===== src/rtl/coarse_ctrl_sequencer.sv =====
// Coarse-delay load sequencer: filters the software control word, decodes its
// control edges and drives the coarse-delay stage with armed or immediate loads.
module coarse_ctrl_sequencer #(
  parameter int DELAY_W       = 16,
  parameter int MAX_DELAY     = 1023,
  parameter int STABLE_CYCLES = 3
) (
  input  logic               user_clk,
  input  logic               user_rst,
  input  logic [31:0]        ctrl_word,
  input  logic               sync_in,
  output logic [DELAY_W-1:0] delay_out,
  output logic               load_pulse,
  output logic               armed,
  output logic [15:0]        load_count,
  output logic               clamp_flag
);

  localparam int RUN_W = (STABLE_CYCLES < 2) ? 1 : $clog2(STABLE_CYCLES + 1);
  localparam logic [RUN_W-1:0]   RUN_MAX = RUN_W'(STABLE_CYCLES);
  localparam logic [DELAY_W-1:0] MAX_D   = DELAY_W'(MAX_DELAY);

  typedef enum logic [1:0] {
    ST_IDLE  = 2'd0,
    ST_ARMED = 2'd1,
    ST_LOAD  = 2'd2
  } state_t;

  state_t             state_r, state_next_s;
  logic [31:0]        sample_r, acc_r;
  logic [RUN_W-1:0]   run_r, run_next_s;
  logic [2:0]         prev_ctl_r;
  logic [DELAY_W-1:0] pending_r, req_s, req_eff_s;
  logic               accept_s, over_s, capture_s;
  logic               arm_rise_s, arm_fall_s, imm_rise_s, clr_rise_s;
  logic               held_arm_r, held_imm_r, arm_go_s, imm_go_s;

  // Run length of identical samples, saturating at the acceptance threshold
  always_comb begin
    run_next_s = RUN_W'(1);
    if (ctrl_word != sample_r) begin
      run_next_s = RUN_W'(1);
    end else if (run_r >= RUN_MAX) begin
      run_next_s = RUN_MAX;
    end else begin
      run_next_s = run_r + RUN_W'(1);
    end
    accept_s = (run_next_s == RUN_MAX);
  end

  // Stability filter and previous-control history for edge decode
  always_ff @(posedge user_clk) begin
    if (user_rst) begin
      sample_r   <= 32'd0;
      run_r      <= '0;
      acc_r      <= 32'd0;
      prev_ctl_r <= 3'd0;
    end else begin
      sample_r   <= ctrl_word;
      run_r      <= run_next_s;
      prev_ctl_r <= acc_r[18:16];
      if (accept_s) acc_r <= ctrl_word;
    end
  end

  assign arm_rise_s = acc_r[16] & ~prev_ctl_r[0];
  assign arm_fall_s = ~acc_r[16] & prev_ctl_r[0];
  assign imm_rise_s = acc_r[17] & ~prev_ctl_r[1];
  assign clr_rise_s = acc_r[18] & ~prev_ctl_r[2];
  assign arm_go_s   = arm_rise_s | held_arm_r;
  assign imm_go_s   = imm_rise_s | held_imm_r;

  // Clamp the requested delay; compare at full width so small DELAY_W stays safe
  always_comb begin
    req_s     = acc_r[DELAY_W-1:0];
    over_s    = ({{(32-DELAY_W){1'b0}}, req_s} > 32'(MAX_DELAY));
    req_eff_s = over_s ? MAX_D : req_s;
  end

  // Next-state decode; immediate beats arm, and an arm fall beats sync_in
  always_comb begin
    state_next_s = state_r;
    capture_s    = 1'b0;
    case (state_r)
      ST_IDLE: begin
        if (imm_go_s) begin
          capture_s    = 1'b1;
          state_next_s = ST_LOAD;
        end else if (arm_go_s) begin
          capture_s    = 1'b1;
          state_next_s = ST_ARMED;
        end else begin
          state_next_s = ST_IDLE;
        end
      end
      ST_ARMED: begin
        if (imm_rise_s) begin
          capture_s    = 1'b1;
          state_next_s = ST_LOAD;
        end else if (arm_fall_s) begin
          state_next_s = ST_IDLE;
        end else if (arm_rise_s) begin
          capture_s    = 1'b1;
          state_next_s = ST_ARMED;
        end else if (sync_in) begin
          state_next_s = ST_LOAD;
        end else begin
          state_next_s = ST_ARMED;
        end
      end
      ST_LOAD: state_next_s = ST_IDLE;
      default: state_next_s = ST_IDLE;
    endcase
  end

  // State, pending request, held edges and registered outputs
  always_ff @(posedge user_clk) begin
    if (user_rst) begin
      state_r    <= ST_IDLE;
      pending_r  <= '0;
      held_arm_r <= 1'b0;
      held_imm_r <= 1'b0;
      delay_out  <= '0;
      load_pulse <= 1'b0;
      armed      <= 1'b0;
      load_count <= 16'd0;
      clamp_flag <= 1'b0;
    end else begin
      state_r    <= state_next_s;
      held_arm_r <= (state_r == ST_LOAD) ? arm_rise_s : 1'b0;
      held_imm_r <= (state_r == ST_LOAD) ? imm_rise_s : 1'b0;
      load_pulse <= (state_r == ST_LOAD);
      armed      <= (state_next_s == ST_ARMED);
      if (capture_s) pending_r <= req_eff_s;
      if (state_r == ST_LOAD) delay_out <= pending_r;
      // Clear wins over both a same-cycle increment and a same-cycle clamp
      if (clr_rise_s) begin
        load_count <= 16'd0;
        clamp_flag <= 1'b0;
      end else begin
        if ((state_r == ST_LOAD) && (load_count != 16'hFFFF)) load_count <= load_count + 16'd1;
        if (capture_s && over_s) clamp_flag <= 1'b1;
      end
    end
  end

endmodule


===== config.mk =====
export PLATFORM = asap7
export DESIGN_NAME = coarse_ctrl_sequencer
export DESIGN_NICKNAME = d
export VERILOG_FILES = /design/src/rtl/coarse_ctrl_sequencer.sv
export SDC_FILE = /design/constraint.sdc
export NUM_CORES = 1
export LEC_CHECK = 0
export BUFFER_PORTS_ARGS = -buffer_cell BUFx2_ASAP7_75t_R
export CORE_MARGIN = 2
export CORE_UTILIZATION = 57
export CORNER = TC
export DETAILED_ROUTE_END_ITERATION = 8
export GPL_TIMING_DRIVEN = 0
export PLACE_DENSITY_LB_ADDON = 0.25
export SLEW_MARGIN = 0
export SYNTH_ARGS = -nofsm -noshare
export SYNTH_HDL_FRONTEND = slang
export SYNTH_SLANG_ARGS = --single-unit

===== constraint.sdc =====
# times in ps, capacitances in fF
create_clock -name user_clk -period 350 [get_ports user_clk]
set_clock_uncertainty 15 [all_clocks]
set_input_delay 70 -clock user_clk [delete_from_list [all_inputs] [get_ports user_clk]]
set_output_delay 70 -clock user_clk [all_outputs]
set_load 0.5 [all_outputs]

==> reports/metrics.cfg, run 1 <==
[run_status]
outcome=completed

[sta]
finalHoldViolations=0
worstMarginPinSlew_ps=61.4
drv_slew=0
rsz0062_at_grt=false
setup_viol=0
max_clock_freq_mhz=2930
min_period_over_period_pct=97.4
min_period_ps=341
slew_headroom_pct=80.8

[hold_path]
min_to=sample_r[26]$_SDFF_PP0_
hold_start=ctrl_word[26]
hold_path_depth=3
hp-class=in -> reg

[routing]
dr.first_iter.drc_count=44
wl_mm=1.17
antenna_left=0
vias_per_cell=6.57
vias=4075
drtPass1Iterations=2
avgRoutedWirePerCell_um=1.89
drc_errors=0

[synthesis]
ys.warnings.count=1
ys_seq_area_share_pct=46.7
ys_seq_elements=98
yosys.cell_types.count=28
syn_area_um2=61.2
synth.avg_cell_area_um2=0.143
ys_async_sr_fraction_pct=0
synthFlopType=DFFHQNx1
syn_inst=428

[critical_path]
cp_top_family=simple AND/OR/NAND/NOR gates
worst-path-buf-inv=1
crit_path_max_incr_delay_ps=73
cp_data_required_time_ps=392
critical_path_class=reg -> reg
r2r-end=load_count[14]$_SDFFE_PP0P_
cp_max_fo=9
r2r-start=load_count[3]$_SDFFE_PP0P_
crit_top_cell=OR5x1
worstSetupStartpointType=flip-flop
critPathCaptureType=flip-flop
r2r_slack_ps=9
cp.arrival_ps=383
cp_cell_sequence=OR5x1, OR4x1, BUFx6f, OR5x1, NAND2x1, AND3x2
r2r_cells=6
cpMaxStageDelayCell=DFFHQNx1

[global_route]
grt_use_total_pct=6.79
grt_pass1_vias=3836
gr-total-overflow=0
grt_pass1_wl_mm=1.86
grt_start_max_net_pins=16

[pwr]
power.internal_w=0.000449
p_seq_share_pct=57.3
vdd_drop_max_mv=3.51
clkPwrFrac_pct=33.9
comb_power_share_pct=8.8
switching_share_pct=22.9
power.total_w=0.000582
power_density_nw_per_um2=8010
p_switching_w=0.000133
power.leakage_nw=67.2

[clock_network]
tritoncts=done
clkTransAtPathRegs_ps=48
htreeDepth=3
cts_inserted_buffers=9
cts_root_buf=BUFx2
clk_latency_ps=70
cts.sinks=98
cts_max_path_buffers=2

[cells_and_area]
nFillCells=483
syn2layout_area_growth_pct=18.8
multi_input_comb_area_um2=28.7
final_common_cell=BUFx2
layout.nets=576
drive_gt1_share_pct=48.5
layout.area.seq_um2=28.6
diodes=0
fin_area_um2=72.7
stdcell_count=620
final_cell_mix=134 x BUFx2, 98 x DFFHQNx1, 39 x INVx1, 39 x AND2x2, 35 x XNOR2x2

[placement]
port_buffers=62
hpwlAfterDp_um=853
place_inst=569
dpl_cell_area_um2=68.1
gp_congestion=0.533

[die]
die_w_um=14.4
rows=37
start_util_pct=59.7
core_area_um2=102
fp.dieH_um=14.4
num_io_pins=70
dieArea_um2=206

[run]
max-cap-violations=0

-- synthesized netlist by cell type, drive strengths merged (3+ instances only) --
cell,n,area (um^2)
DFFHQN,98,28.6
INV,40,1.76
AND2,39,3.41
XNOR2,36,5.79
OR4,31,3.16
BUF,30,2.26
NOR2,25,2.19
AND3,21,1.87
NAND2,19,1.66
OA21,19,1.94
OA211,18,2.10
AOI211,10,1.75
AO21,9,0.787
OAI21,8,0.933
OR3,7,0.612
OR5,5,0.583
OA31,3,0.656
-- flip-flops by register name, indices dropped and copies added (netlist names) --
register and flops:
state_r 1, clamp_flag 1, load_count 16, pending_r 10, sample_r 32, load_pulse 1, run_r 2, held_arm_r 1
held_imm_r 1, acc_r 19, armed 1, prev_ctl_r 3, delay_out 10
-- tightest hold or removal path, cell delays in order --
cell,delay [ps]
BUFx2,15
BUFx2,19
AND2x2,19
-- worst max-delay path by stage --
stage / from / to / slack [ps] / cells after the start
final: load_count[3]$_SDFFE_PP0P_ / load_count[14]$_SDFFE_PP0P_ / 9 / 6
after global routing: load_count[0]$_SDFFE_PP0P_ / load_count[14]$_SDFFE_PP0P_ / 3 / 6
after CTS: load_count[3]$_SDFFE_PP0P_ / load_count[9]$_SDFFE_PP0P_ / 1 / 6
after detailed placement: ctrl_word[25] / acc_r[14]$_SDFFE_PP0P_ / -19 / 7
after global placement: ctrl_word[25] / acc_r[7]$_SDFFE_PP0P_ / -17 / 7
after floorplan: load_count[4]$_SDFFE_PP0P_ / load_count[9]$_SDFFE_PP0P_ / 23 / 6
-- timing repair --
action                     4_1_cts  5_1_grt
hold buffers                    24        9
hold endpoints to repair        25        9
setup buffers                    0        2
setup endpoints to repair        0        5
resized for setup                0        1
-- routing by layer --
metal  share of wire [%]  wire length [um]  up-vias  global-route usage [%]
M6                     0                 0        0                       0
M1                     -                 -     1648                       -
M4                   8.2                96       50                    2.62
M2                    39               456     2164                    14.7
M7                     0                 0        -                       0
M5                   5.2                61        0                    2.68
M3                    48               560      213                    13.1
-- kinds of logic after synthesis --
family                   synth area share [%]
AO/OA/AOI/OAI                            13.8
XOR/XNOR                                 9.46
adder cells (fa/ha/maj)                 0.214
buffers and inverters                    6.57
flip-flops                               46.7
other                                  0.0715
AND/OR/NAND/NOR                          23.2
-- power by group through the flow --
stage,Clock [W],Sequential [W],Combinational [W]
2_1_floorplan,0,0.000349,0.0000325
3_3_place_gp,0,0.000349,0.0000439
3_5_place_dp,0,0.000349,0.0000442
4_1_cts,0.000199,0.000334,0.0000489
5_1_grt,0.000208,0.000334,0.0000535
6_report,0.000197,0.000334,0.0000512
-- layout make-up --
class | instances | area share (%)
plain buffers | 30 | 3.11
clock buffers | 15 | 2.37
clock inverters | 1 | 0.160
inverters | 40 | 2.43
multi-input cells | 259 | 39.5
flip-flops and latches | 98 | 39.3
well taps | 74 | 2.97
tie cells | 6 | 0.361
repair buffers | 97 | 9.85
-- through the flow --
step                TNS [ps]  utilization, %  hold WS (ps)  worst slack (ps)
finish                     0            70.9          16.2              9.09
global route               0            70.9          8.11              2.61
CTS                        0            69.9         0.168              1.44
detailed placement      -183            66.4          41.8             -18.7
global placement        -161            66.4          41.3             -16.6
floorplan                  0               -          38.9              23.1
Note: power is estimated with default switching activity, not from simulation.
==> run 2: changes to the inputs <==
--- a/config.mk
+++ b/config.mk
@@ -5,9 +5,10 @@
 export SDC_FILE = /design/constraint.sdc
 export NUM_CORES = 1
 export LEC_CHECK = 0
+export ABC_AREA = 1
 export BUFFER_PORTS_ARGS = -buffer_cell BUFx2_ASAP7_75t_R
 export CORE_MARGIN = 2
-export CORE_UTILIZATION = 57
+export CORE_UTILIZATION = 58
 export CORNER = TC
 export DETAILED_ROUTE_END_ITERATION = 8
 export GPL_TIMING_DRIVEN = 0
==> run 2 against run 1 <==
- wire length fell by 7.7%
- setup slack improved by 7.5 ps
- core utilization fell by 2.9 points
- non-clock buffer count fell by 34
- hold slack got worse by 7.5 ps
- via count rose by 2.9%
- total power rose by 1.1%
- cell area rose by 12%
- combinational power rose by 37%
- critical endpoint is now load_count[13]$_SDFFE_PP0P_
- largest power group unchanged
==> reports/metrics.cfg, run 2 <==
[cells_and_area]
diodes=0
final_cell_mix=98 x DFFHQNx1, 93 x BUFx2, 54 x NOR2x1
max_flop_register=sample_r
nFillCells=673
syn2layout_area_growth_pct=12.2
reg_top3=sample_r x32, acc_r x19, load_count x16
drive_gt1_share_pct=38.1
multi_input_comb_area_um2=39.3
final_common_cell=DFFHQNx1
layout.area.seq_um2=28.6
layout.nets=652
largest_reg_flops=32

[die]
start_util_pct=60.6
rows=40
dieArea_um2=231
core_area_um2=120
fp.dieH_um=15.2
die_w_um=15.2
num_io_pins=70

[clock_network]
cts_max_path_buffers=2
cts_root_buf=BUFx4
clkTransAtPathRegs_ps=28
cts.sinks=98
tritoncts=done
cts_hold_buffers=0
htreeDepth=3
cts_inserted_buffers=9
clk_latency_ps=66

[placement]
hpwlAfterDp_um=897
port_buffers=62
gp_congestion=0.510

[sta]
finalHoldViolations=0
rsz0062_at_grt=false
setup_viol=0
min_period_ps=333
min_period_over_period_pct=95.3
worstMarginPinSlew_ps=82.9
slew_headroom_pct=74.1
max_clock_freq_mhz=3000
drv_slew=0
finalSetupTns_ps=0

[critical_path]
crit_path_max_incr_delay_ps=71
cp_data_required_time_ps=386
critical_path_class=reg -> reg
worstSetupStartpointType=flip-flop
cp_cell_sequence=NOR2x1, NAND2x2, NOR3x2, NAND2x2, NOR2x2, AOI21x1, BUFx6f, OAI21x1, AOI21x1
cpMaxStageDelayCell=DFFHQNx1
critPathCaptureType=flip-flop
cp.arrival_ps=369
cp_max_fo=10

[global_route]
grt_use_total_pct=5.90
grt_start_max_net_pins=15
grt_pass1_wl_mm=1.80
gr-total-overflow=0
grt_pass1_vias=4088

[routing]
wl_mm=1.08
antenna_left=0
drtPass1Iterations=3
vias_per_cell=5.97
vias=4192
avgRoutedWirePerCell_um=1.54
dr.first_iter.drc_count=60
drc_errors=0

[pwr]
power.total_w=0.000589
power.leakage_nw=70.8
vdd_drop_max_mv=4.21
power_density_nw_per_um2=7210

[run_status]
outcome=completed

[synthesis]
syn_inst=537
yosys.area.top_type_share_pct=39.3
synth.avg_cell_area_um2=0.136
ys_seq_area_share_pct=39.3
synth.most_common_cell=DFFHQNx1
syn_area_um2=72.8
ys_seq_elements=98
synthFlopType=DFFHQNx1
synthTopCellsByCount=98 x DFFHQNx1, 54 x NOR2x1, 52 x NAND2x1
synthTopCellsByArea=DFFHQNx1 39%, AOI21x1 7.4%, XNOR2x2 6.8%
ys_async_sr_fraction_pct=0
ys.warnings.count=1
synth_top_area_cell=DFFHQNx1
yosys.cell_types.count=25

[hold_path]
hp-class=in -> reg

[run]
max-cap-violations=0

## run 2: power breakdown
part           internal, W  total [W]  leakage (nW)  switching (W)
registers         0.000332   0.000336          21.7     0.00000379
clock network    0.0000783   0.000182          1.94       0.000104
logic            0.0000393  0.0000702          47.2      0.0000309
## run 2: cell type report
| type | instances | area share (%) |
|---|---|---|
| multi-input cells | 351 | 48.2 |
| flip-flops and latches | 98 | 35.0 |
| repair buffers | 64 | 5.75 |
| inverters | 58 | 3.25 |
| well taps | 80 | 2.86 |
| plain buffers | 29 | 2.68 |
| clock buffers | 15 | 1.93 |
| tie cells | 6 | 0.321 |
| clock inverters | 1 | 0.0892 |
## run 2: cells by family (layout without fill, tap and decap cells)
family,after synthesis,in the layout,share of synthesized area [%]
AOI/OAI and AO/OA,114,114,17.3
and+or+nand+nor,183,183,24.9
DFF,98,98,39.3
xor gates and xnor gates,54,54,11.9
buffers and inverters,87,167,6.63
other,1,6,0.0601
## run 2: critical path: cells and delay by family (launching register included)
family | cells | cell delay (ps)
flip-flops | 1 | 71
AND/OR/NAND/NOR | 5 | 134
AO/OA/AOI/OAI | 3 | 61
buffers and inverters | 1 | 34
## run 2: stage by stage
stage | worst slack, ps | hold WS, ps | instance area [um^2] | util, % | std cells
2_1_floorplan | 35.3 | 36.4 | 73.0 | - | 542
3_3_place_gp | 16.4 | 37.6 | 79.9 | 66.5 | 684
3_5_place_dp | 11.9 | 38.2 | 79.9 | 66.5 | 684
4_1_cts | 9.53 | 6.56 | 81.5 | 67.8 | 700
5_1_grt | 2.23 | 3.30 | 81.7 | 68.0 | 702
6_report | 16.6 | 8.71 | 81.7 | 68.0 | 702
## run 2: path summary, 6_finish.rpt
check | depth (start not counted) | slack [ps] | start | to
worst max-delay path | 9 | 17 | load_count[0]$_SDFFE_PP0P_ | load_count[13]$_SDFFE_PP0P_
worst min-delay path | 2 | 9 | ctrl_word[29] | sample_r[29]$_SDFF_PP0_
worst max register to register | 9 | 17 | load_count[0]$_SDFFE_PP0P_ | load_count[13]$_SDFFE_PP0P_
worst min register to register | 1 | 37 | load_count[9]$_SDFFE_PP0P_ | load_count[9]$_SDFFE_PP0P_
## run 2: layer usage
metal  GRT usage, %  wire length, um
M7                0                0
M3             11.1              493
M2             12.6              453
M4             2.05               67
M5             3.28               70
M6                0                0
## run 2: repair_timing
item,CTS,global route
resized for setup,0,1
setup buffers,0,2
endpoints found under the setup margin,0,3
